--- src/rtl/fwd_hazard_unit.sv ---
// fwd_hazard_unit: operand forwarding selects, hazard stall detection and multicycle-result scoreboard
// Selects and stall are combinational; only the scoreboard and the stall counter hold state.
module fwd_hazard_unit #(
    parameter int RAW      = 5,
    parameter int MD_SLOTS = 2,
    parameter int MD_LW    = 6,
    parameter int CNT_W    = 32
) (
    input  logic             clk,
    input  logic             rst_n,
    input  logic [RAW-1:0]   id_rs,
    input  logic [RAW-1:0]   id_rt,
    input  logic             id_branch,
    input  logic [RAW-1:0]   ex_rs,
    input  logic [RAW-1:0]   ex_rt,
    input  logic [RAW-1:0]   ex_rd,
    input  logic             ex_regwrite,
    input  logic             ex_memread,
    input  logic [RAW-1:0]   mem_rd,
    input  logic             mem_regwrite,
    input  logic             mem_memread,
    input  logic [RAW-1:0]   wb_rd,
    input  logic             wb_regwrite,
    input  logic             md_issue,
    input  logic [RAW-1:0]   md_rd,
    input  logic [MD_LW-1:0] md_lat,
    output logic [1:0]       fwd_a_alu,
    output logic [1:0]       fwd_b_alu,
    output logic [1:0]       fwd_a_eq,
    output logic [1:0]       fwd_b_eq,
    output logic             stall,
    output logic             md_full,
    output logic [CNT_W-1:0] stall_cnt
);
    localparam int IW = MD_SLOTS > 1 ? $clog2(MD_SLOTS) : 1;

    function automatic logic [1:0] fwdSel(input logic [RAW-1:0] src, input logic [RAW-1:0] mRd,
                                          input logic mWr, input logic [RAW-1:0] wRd, input logic wWr);
        return (mWr && mRd != '0 && mRd == src) ? 2'b10 :
               (wWr && wRd != '0 && wRd == src) ? 2'b01 : 2'b00;
    endfunction

    assign fwd_a_alu = fwdSel(ex_rs, mem_rd, mem_regwrite, wb_rd, wb_regwrite);
    assign fwd_b_alu = fwdSel(ex_rt, mem_rd, mem_regwrite, wb_rd, wb_regwrite);
    assign fwd_a_eq  = id_branch ? fwdSel(id_rs, mem_rd, mem_regwrite, wb_rd, wb_regwrite) : 2'b00;
    assign fwd_b_eq  = id_branch ? fwdSel(id_rt, mem_rd, mem_regwrite, wb_rd, wb_regwrite) : 2'b00;

    logic [MD_SLOTS-1:0] slotValid;
    logic [RAW-1:0]      slotRd  [MD_SLOTS];
    logic [MD_LW-1:0]    slotCnt [MD_SLOTS];

    logic [MD_SLOTS-1:0] expiring;
    logic                sbHit, wawHit, freeFound;
    logic [IW-1:0]       wawIdx, freeIdx;

    always_comb begin
        expiring  = '0;
        sbHit     = 1'b0;
        wawHit    = 1'b0;
        freeFound = 1'b0;
        wawIdx    = '0;
        freeIdx   = '0;
        for (int i = 0; i < MD_SLOTS; i++) begin
            expiring[i] = slotValid[i] && slotCnt[i] <= MD_LW'(1);
            sbHit = sbHit | (slotValid[i] && (slotRd[i] == id_rs || slotRd[i] == id_rt));
            if (slotValid[i] && slotRd[i] == md_rd) begin
                wawHit = 1'b1;
                wawIdx = IW'(i);
            end
            if (!freeFound && (!slotValid[i] || expiring[i])) begin
                freeFound = 1'b1;
                freeIdx   = IW'(i);
            end
        end
    end

    logic loadUse, branchEx, branchMem;
    assign loadUse   = ex_memread && ex_rd != '0 && (ex_rd == id_rs || ex_rd == id_rt);
    assign branchEx  = id_branch && ex_regwrite && ex_rd != '0 && (ex_rd == id_rs || ex_rd == id_rt);
    assign branchMem = id_branch && mem_memread && mem_rd != '0 && (mem_rd == id_rs || mem_rd == id_rt);
    // An expiring slot counts as free: its result is in MEM/WB next cycle anyway.
    assign md_full   = &(slotValid & ~expiring);
    assign stall     = loadUse || branchEx || branchMem || sbHit || (md_issue && md_full);

    logic             alloc;
    logic [IW-1:0]    allocIdx;
    logic [MD_LW-1:0] allocLat;
    assign alloc    = md_issue && md_rd != '0 && !stall && (wawHit || freeFound);
    assign allocIdx = wawHit ? wawIdx : freeIdx;
    assign allocLat = md_lat == '0 ? MD_LW'(1) : md_lat;

    always_ff @(posedge clk or negedge rst_n) begin
        if (!rst_n) begin
            slotValid <= '0;
            stall_cnt <= '0;
            for (int i = 0; i < MD_SLOTS; i++) begin
                slotRd[i]  <= '0;
                slotCnt[i] <= '0;
            end
        end else begin
            for (int i = 0; i < MD_SLOTS; i++) begin
                if (alloc && allocIdx == IW'(i)) begin
                    slotValid[i] <= 1'b1;
                    slotRd[i]    <= md_rd;
                    slotCnt[i]   <= allocLat;
                end else if (slotValid[i]) begin
                    slotValid[i] <= !expiring[i];
                    slotCnt[i]   <= slotCnt[i] - MD_LW'(1);
                end
            end
            if (stall && stall_cnt != '1)
                stall_cnt <= stall_cnt + CNT_W'(1);
        end
    end
endmodule

--- config.mk ---
export PLATFORM = ihp-sg13g2
export DESIGN_NAME = fwd_hazard_unit
export DESIGN_NICKNAME = d
export VERILOG_FILES = /design/src/rtl/fwd_hazard_unit.sv
export SDC_FILE = /design/constraint.sdc
export NUM_CORES = 1
export LEC_CHECK = 0
export ABC_AREA = 1
export BUFFER_PORTS_ARGS = -buffer_cell sg13g2_buf_2
export CORE_MARGIN = 20
export CORE_UTILIZATION = 25
export CTS_CLUSTER_SIZE = 4
export DETAILED_ROUTE_END_ITERATION = 6
export SLEW_MARGIN = 20
export SYNTH_ARGS = -nofsm -noshare
export SYNTH_HDL_FRONTEND = slang
export SYNTH_SLANG_ARGS = --single-unit
--- constraint.sdc ---
create_clock -name clk -period 2.75 [get_ports clk]
set_input_delay 0 -clock clk [delete_from_list [all_inputs] [get_ports clk]]
set_output_delay 0 -clock clk [all_outputs]
set_load 0.01 [all_outputs]
==> results of run 1 <==
logic make-up (layout without fill, tap and decap cells):
logic type | count (synthesis) | in the layout
XOR/XNOR | 85 | 85
AND/OR/NAND/NOR | 164 | 164
AO/OA/AOI/OAI | 83 | 83
flip-flops | 56 | 56
buffers and inverters | 90 | 196
Yosys cell counts (6+ instances only):
master,instances,area share (%)
and2_1,11,1.4
a221oi_1,10,2.1
xor2_1,18,3.8
buf_1,22,2.3
inv_1,63,5.0
nor2_1,21,2.2
xnor2_1,67,14
a21oi_1,22,2.9
nor4_1,6,0.95
a22oi_1,18,2.8
nor3_1,16,2.1
nand2_1,52,5.5
nand4_1,18,2.8
dfrbpq_1,56,40
nand3_1,16,2.1
o21ai_1,31,4.1
registers in the layout, summed over array words and instances, names as in the netlist:
signal / count
slotCnt: 12
slotValid: 2
slotRd: 10
stall_cnt: 32
timing repair:
item / in CTS / in global routing
gates resized for setup: 0 / 10
endpoints found under the setup margin: 0 / 29
setup buffers: 0 / 9
endpoints found under the hold margin: 0 / 0
worst min-delay path, delay by kind of cell:
family	cells	cell delay, ps
compound gates	1	40
simple gates	1	40
buf+inv	1	70
cells in the final DEF, fill, tap and decap left out, drive strengths merged, types with 18 or more instances in the layout:
cell type / count
nand4: 18
buf: 132
nor2: 22
a21oi: 23
nor3: 21
xor2: 18
xnor2: 67
a22oi: 18
nand2: 56
inv: 64
dfrbpq: 56
o21ai: 31
where the power goes:
part           internal (mW)  switching [mW]
clock                  0.241           0.186
sequential              1.46           0.150
combinational          0.418           0.535
cell type report:
cell class | instances | area [um2]
Clock buffer | 9 | 212
Timing Repair Buffer | 123 | 1100
Sequential cell | 56 | 2750
Inverter | 64 | 350
Fill cell | 1860 | 19000
Multi-Input combinational cell | 332 | 3550
path summary, 6_finish.rpt:
| path | end | startpoint | slack, ps |
|---|---|---|---|
| worst min register to register | stall_cnt[23] | stall_cnt[23] | 290 |
| max in group asynchronous | stall_cnt[6] | rst_n | 1920 |
| worst max register to register | stall_cnt[9] | stall_cnt[0] | 210 |
| worst min-delay path | slotRd[2] | md_rd[2] | 20 |
| worst max-delay path | stall_cnt[9] | stall_cnt[0] | 210 |
| min in group asynchronous | stall_cnt[16] | rst_n | 30 |
metal layers:
layer / global-route usage, % / share of wire (%) / vias to the layer above
Metal3: 6.66 / 38 / 50
Metal4: 0 / 2.3 / 0
Metal2: 12.9 / 60 / 1480
Metal5: 0 / 0 / -
Metal1: - / - / 1841
==> summary.txt, run 1 <==
Status
  • Outcome: complete, no violations

Detailed routing
  • WL/cell: 25.8 um
  • Final WL: 15.0 mm
  • Initial drt markers: 178
  • Drt via density: 5.77
  • Post-route ant nets: 0
  • Vias: 3371
  • Drt pass-1 iters: 4
  • DRC violations left: 0
  • WL Metal4: 341 um
  • Metal3 WL: 5.66 mm
  • Wl on Metal2: 9.04 mm

Global route
  • Initial antenna violation count: 0
  • Grt total ovfl: 0
  • Gr usage total: 4.71%
  • First-pass GRT wire length: 22.8 mm
  • Vias in the first global route: 3389
  • Pin count of the biggest net entering global routing: 9

Floorplan
  • Die W: 206 um
  • Row Count: 43
  • Area of the die: 42500 um2
  • Die H: 206 um
  • Starting Density: 25.6%
  • Tapcells: 0
  • Core ar.: 27000 um2
  • Number of top-level pins: 97

Placement
  • Routability congestion estimate: 0.477
  • # port buffers: 96
  • Dpl cells: 566
  • Post-DP HPWL: 12.4 mm
  • Placement Cell Area: 7640 um2
  • DP Worst Slack: 153 ps

CTS
  • Clk sinks: 56
  • H-tree depth: 3
  • Hold buffer count at cts: 0
  • CTS tree: built
  • Clk slew on worst S/H paths: 30 ps
  • Latest clock arrival within the worst-skew pair: 180 ps
  • Inserted Clock Buffers: 9
  • Root buffer cell: buf_8
  • CTS max path bufs: 2

Critical path
  • Crit start category: flip-flop
  • Path length in cells of the critical path: 16
  • Critical Path End Type: flip-flop
  • CP Data Required Time: 2800 ps
  • Crit-path cells: nand2_2, nor3_2, nand4_1, nor3_2, nand4_1, nor3_2, nand4_1, nor3_2, nand3_1, nor3_2, nand3_1, nor2_2, a21oi_2, buf_2, nand2_1, xnor2_1
  • CP peak stage delay: 210 ps
  • Crit path max-delay cell type: dfrbpq_2
  • CP Max Fanout: 7
  • Arrival time at the worst endpoint: 2590 ps
  • CP most frequent cell: nor3_2
  • Critical path buffer and inverter count: 1
  • WS Path Type: flip-flop to flip-flop
  • Crit path max-delay family: simple AND/OR/NAND/NOR gates
  • Worst-case reg-to-reg path depth: 16

Synth
  • Largest family of logic cells by synthesized area: simple AND/OR/NAND/NOR gates
  • Multiplexer area fraction after synthesis: 0%
  • Post-Synthesis Cells: 478
  • Netlist Area Pre-Place: 6910 um2
  • Post-synthesis simple-gate area fraction: 21.2%
  • Syn nets: 533
  • XOR/XNOR Fraction of Synth Area: 17.9%
  • Syn_area_per_cell: 14.5 um2
  • Post-synth cell types: 31
  • Post-synthesis sequential area ratio: 39.7%
  • Compound-cell area share of the yosys netlist: 12.3%
  • Main synth FF type: dfrbpq_1
  • Ys Warns: 1
  • Yosys reg bits: 56

Layout
  • Final Non-Filler Cells: 584
  • Layout Utilization: 29.5%
  • Proportion of layout cells with a drive suffix above 1: 21.6%
  • Layout area overhead: 15.1%
  • # diodes: 0
  • Final Cell Area: 7950 um2
  • Nets: 641

Worst hold path
  • HP Class: primary input to flip-flop
  • Hold path depth: 3

STA
  • Worst setup margin: 207 ps
  • Min Tclk post-route: 2540 ps
  • Crit share post-route: 92.5%
  • Final setup violation count: 0
  • Fin Setup TNS: 0 ps
  • Hold_ws: 17.8 ps
  • Worst slew pin tran: 286 ps
  • Slew Limit Headroom: 88.6%
  • Fmax: 0.393 GHz
  • Clock skew: 6.32 ps
  • Final hold vios: 0
  • Final Slew Violations: 0
  • Max-fanout violation count: 0

Power
  • Peak supply drop: 3570 uV
  • Leakage: 1220 nW
  • Total power draw: 2.99 mW
  • Cell Pwr Density: 376 nW/um2

Flow run
  • MaxCap Viol Count: 0
Power figures use the tool's default switching activity.
==> run 2: changes to the inputs <==
- ABC_AREA: 1 -> unset
- SETUP_SLACK_MARGIN: unset -> 0.15
==> summary.txt, run 2 <==
Status
  • Outcome: complete, no violations

Synth
  • Post-synth cell types: 26
  • Syn_area_per_cell: 17.4 um2
  • Yosys top cell area share: 41.8%
  • Most common cell in the netlist: xnor2_1
  • Netlist Area Pre-Place: 6560 um2
  • Syn nets: 431
  • Area leader, netlist: dfrbpq_1
  • Post-synthesis sequential area ratio: 41.8%
  • Ys Warns: 1
  • Top post-synthesis cells by area: dfrbpq_1 (42%), xnor2_1 (15%), xor2_1 (11%)
  • Post-Synthesis Cells: 376
  • Yosys reg bits: 56
  • Main synth FF type: dfrbpq_1
  • Post-synth top cells: xnor2_1 (70), dfrbpq_1 (56), xor2_1 (50)

Detailed routing
  • Final WL: 14.1 mm
  • Drt pass-1 iters: 4
  • WL/cell: 30.2 um
  • Vias: 2866
  • Drt via density: 6.14
  • Initial drt markers: 110
  • Post-route ant nets: 0
  • DRC violations left: 0

STA
  • Final hold vios: 0
  • Fmax: 0.544 GHz
  • Final setup violation count: 0
  • Crit share post-route: 66.9%
  • RSZ-0062 raised after global routing: no
  • Max-fanout violation count: 0
  • Min Tclk post-route: 1840 ps
  • Slew Limit Headroom: 86.4%
  • Fin Setup TNS: 0 ps
  • Clock skew: 4.42 ps
  • Worst slew pin tran: 340 ps
  • Final Slew Violations: 0

Worst hold path
  • Hold Crit Endpoint: slotCnt[3]
  • HP Class: primary input to flip-flop
  • Hold path depth: 2
  • Worst Hold Launch: md_lat[3]

Global route
  • Metal4 Usage GRT: 0%
  • Routing usage on Metal3: 6.76%
  • Vias in the first global route: 3057
  • Grt Metal2 use: 12.3%
  • Initial antenna violation count: 0
  • Grt peak-use layer: Metal2
  • Pin count of the biggest net entering global routing: 9
  • Gr usage total: 4.60%
  • Grt total ovfl: 0
  • First-pass GRT wire length: 21.8 mm

CTS
  • Latest clock arrival within the worst-skew pair: 180 ps
  • Clk sinks: 56
  • Hold buffer count at cts: 0
  • Clk slew on worst S/H paths: 30 ps
  • Post-CTS Resized: 0
  • CTS max path bufs: 2
  • Post-CTS setup buffer count: 0
  • CTS tree: built
  • Root buffer cell: buf_8
  • H-tree depth: 3
  • Inserted Clock Buffers: 9

Power
  • Cell Pwr Density: 376 nW/um2
  • Total power draw: 2.83 mW
  • Peak supply drop: 6960 uV
  • Leakage: 1170 nW

Layout
  • Proportion of layout cells with a drive suffix above 1: 22.5%
  • # diodes: 0
  • Most common cell after layout, fill and taps aside: buf_2
  • # fillers: 1724
  • Layout Utilization: 29.3%
  • Largest Register: stall_cnt
  • Layout area overhead: 14.6%
  • Commonest cells after routing, fill and taps aside: buf_2 (96), xnor2_1 (70), dfrbpq_1 (56)
  • Nets: 524
  • Max reg flops: 32
  • Top Registers: stall_cnt x32, slotCnt x12, slotRd x10

Critical path
  • WS Path Type: flip-flop to flip-flop
  • Arrival time at the worst endpoint: 1900 ps
  • Worst r2r src: slotCnt[8]
  • Reg-to-reg slack, setup: 910 ps
  • Crit start category: flip-flop
  • Worst-case reg-to-reg path depth: 8
  • R2r endpoint: slotCnt[10]
  • CP Data Required Time: 2810 ps
  • CP Max Fanout: 7
  • Critical Path End Type: flip-flop

Floorplan
  • Area of the die: 40800 um2
  • Core ar.: 25700 um2
  • Number of top-level pins: 97
  • Tapcells: 0
  • Row Count: 42
  • Die H: 202 um
  • Die W: 202 um
  • Starting Density: 25.5%

Placement
  • # port buffers: 96
  • Routability congestion estimate: 0.529
  • Post-DP HPWL: 11.6 mm

Flow run
  • MaxCap Viol Count: 0
## run 2: power breakdown
group | internal [mW] | switching, mW | total (mW)
clock | 0.241 | 0.195 | 0.437
combinational | 0.453 | 0.363 | 0.815
sequential | 1.42 | 0.158 | 1.57
## run 2: worst max-delay path, cell delays in order (launching register included)
cell and delay, ps:
dfrbpq_1 190, or4_1 210, o21ai_1 160, nor2_1 110, a221oi_1 170, and4_1 200
nand3_1 290, buf_1 230, mux2_1 170
## run 2: through the flow
step           cell area [um2]  hold slack [ps]  std cells  setup slack (ps)
2_1_floorplan             6560             81.8        376              1300
3_3_place_gp              7310              214        458              1020
3_5_place_dp              7310              214        458               898
4_1_cts                   7520             16.9        467               881
5_1_grt                   7520             21.7        467               726
6_report                  7520             32.5        467               910
## run 2: cells by family after synthesis
family | share of synthesized area (%)
buffers and inverters | 4.07
AOI/OAI and AO/OA | 1.96
xor gates and xnor gates | 26.5
muxes | 6.08
and+or+nand+nor | 19.5
DFF | 41.8
## run 2: how the worst max path moves through the flow
stage | cells after the start | endpoint | from | slack, ps
after floorplan | 9 | slotRd[1] | slotCnt[8] | 1300
after global placement | 8 | slotCnt[11] | slotCnt[8] | 1020
after detailed placement | 8 | slotCnt[10] | slotCnt[11] | 900
after CTS | 8 | slotCnt[10] | slotCnt[8] | 880
after global routing | 8 | slotCnt[11] | slotCnt[8] | 730
final | 8 | slotCnt[10] | slotCnt[8] | 910
## run 2: layer usage
| layer | wire [um] | part of all wire [%] |
|---|---|---|
| Metal2 | 8230 | 58 |
| Metal3 | 5660 | 40 |
| Metal4 | 226 | 1.6 |
| Metal5 | 0 | 0 |
## run 2: layout make-up
cell class,count,area (um2),area share [%]
clock buffer,9,212,2.82
multi-input combinational,285,3550,47.2
inverter,5,27.2,0.362
sequential,56,2740,36.5
timing repair buffer,112,987,13.1
==> run 3: changes to the inputs <==
- clock period: 2.75 -> 1.67 ns (I/O delays scaled with it)
==> summary.txt, run 3 (synthesis gave the netlist of run 2 again) <==
Layout
  • Sequential cell area: 2750 um2
  • Layout area overhead: 24.1%
  • Max reg flops: 32
  • # fillers: 1701
  • Commonest cells after routing, fill and taps aside: buf_2 (97), xnor2_1 (70), dfrbpq_1 (53)
  • Footprint of the multi-input gates: 3570 um2
  • # diodes: 0
  • Layout Utilization: 31.7%
  • Most common cell after layout, fill and taps aside: buf_2
  • Top Registers: stall_cnt x32, slotCnt x12, slotRd x10
  • Nets: 551
  • Largest Register: stall_cnt
  • Proportion of layout cells with a drive suffix above 1: 26.5%

STA
  • Final Slew Violations: 0
  • Slew Limit Headroom: 90.9%
  • Fmax: 0.636 GHz
  • Crit share post-route: 94.1%
  • Clock skew: 2.57 ps
  • Max-fanout violation count: 0
  • Min Tclk post-route: 1570 ps
  • Worst setup margin: 98.7 ps
  • Final hold vios: 0
  • Worst slew pin tran: 229 ps
  • RSZ-0062 raised after global routing: yes
  • Final setup violation count: 0

Critical path
  • Critical path buffer and inverter count: 2
  • CP Data Required Time: 1730 ps
  • WS Path Type: flip-flop to flip-flop
  • Worst r2r src: slotCnt[1]
  • Crit path max-delay family: simple AND/OR/NAND/NOR gates
  • Crit-path cells: or4_1, o21ai_1, nor2_2, a221oi_1, and4_2, nand3_1, buf_1, buf_2, mux2_1
  • Path length in cells of the critical path: 9
  • Worst-case reg-to-reg path depth: 9
  • Crit start category: flip-flop
  • Crit path max-delay cell type: and4_2
  • CP Max Fanout: 3
  • Critical Path End Type: flip-flop
  • CP Launch Point: slotCnt[1]
  • Arrival time at the worst endpoint: 1630 ps
  • CP peak stage delay: 230 ps

Floorplan
  • Tapcells: 0
  • Starting Density: 25.5%
  • Core ar.: 25700 um2
  • Row Count: 42
  • Area of the die: 40800 um2
  • Die H: 202 um
  • Die W: 202 um
  • Number of top-level pins: 97

Global route
  • Vias in the first global route: 3190
  • Grt total ovfl: 0
  • First-pass GRT wire length: 22.7 mm
  • Initial antenna violation count: 0
  • Gr usage total: 4.83%
  • Pin count of the biggest net entering global routing: 9

CTS
  • Clk slew on worst S/H paths: 30 ps
  • Latest clock arrival within the worst-skew pair: 180 ps
  • Root buffer cell: buf_8
  • Clk sinks: 56
  • Inserted Clock Buffers: 9
  • CTS max path bufs: 2
  • H-tree depth: 3
  • CTS tree: built
  • Hold buffer count at cts: 0

Detailed routing
  • Post-route ant nets: 0
  • Initial drt markers: 168
  • Drt pass-1 iters: 4
  • Drt via density: 6.20
  • Vias: 3064
  • WL/cell: 29.8 um
  • Final WL: 14.7 mm
  • DRC violations left: 0

Power
  • Leakage: 1140 nW
  • Peak supply drop: 6080 uV
  • Total power draw: 5.49 mW
  • Cell Pwr Density: 674 nW/um2

Placement
  • # port buffers: 96
  • Routability congestion estimate: 0.531
  • DP Worst Slack: 24.1 ps
  • Post-DP HPWL: 12.2 mm

Worst hold path
  • HP Class: primary input to flip-flop
  • Hold path depth: 2
  • Worst Hold Launch: md_lat[1]

Flow run
  • MaxCap Viol Count: 0

Status
  • Outcome: complete, no violations
## run 3: cell types whose count changed in the layout (fill, tap and decap cells not counted), moves of 2 or more
cell,change
dfrbpq_1,-3
buf_16,+9
nand2_2,+4
and2_1,-2
dfrbpq_2,+3
buf_1,+13
nand2_1,-4
and2_2,+2
buf_4,+3
## run 3: cell type report
type | count | share of cell area [%]
Sequential cell | 56 | 33.8
Timing Repair Buffer | 139 | 19.2
Inverter | 5 | 0.490
Multi-Input combinational cell | 285 | 43.9
Clock buffer | 9 | 2.61
## run 3: per-layer routing
layer | wire [um] | global-route usage, %
Metal3 | 5650 | 6.82
Metal5 | 5 | 0
Metal2 | 8700 | 13.2
Metal4 | 375 | 0
## run 3: power by group
part / switching [mW] / total [mW] / internal [mW]
registers: 0.235 / 2.57 / 2.34
clock network: 0.316 / 0.714 / 0.397
logic: 0.785 / 2.20 / 1.42
total: 1.34 / 5.49 / 4.15
## run 3: per-stage QoR
step | instances | instance area (um2) | TNS (ps) | hold slack [ps]
after floorplan | 376 | 6560 | 0 | 81.8
after global placement | 475 | 7440 | 0 | 219
after detailed placement | 475 | 7440 | 0 | 220
after CTS | 493 | 7910 | 0 | 27.0
after global routing | 494 | 8140 | -88.6 | 27.4
final | 494 | 8140 | 0 | 36.8
## run 3: worst paths after layout
path | endpoint | slack, ps
max | slotRd[8] | 100
min | slotCnt[1] | 40
max reg2reg | slotRd[8] | 100
min reg2reg | stall_cnt[3] | 290
max in group asynchronous | slotRd[2] | 1080
min in group asynchronous | stall_cnt[19] | 50
## run 3: repair_timing
item / CTS / global route
setup endpoints to repair: 53 / 57
gates resized for setup: 29 / 18
pin swaps: 10 / 11
setup buffers: 9 / 1
cloned: 0 / 0
## run 3: worst reg2reg max path, stage by stage, from the launching register on
cell	delay (ps)
dfrbpq_2	180
or4_1	210
o21ai_1	150
nor2_2	70
a221oi_1	160
and4_2	230
nand3_1	150
buf_1	100
buf_2	80
mux2_1	120
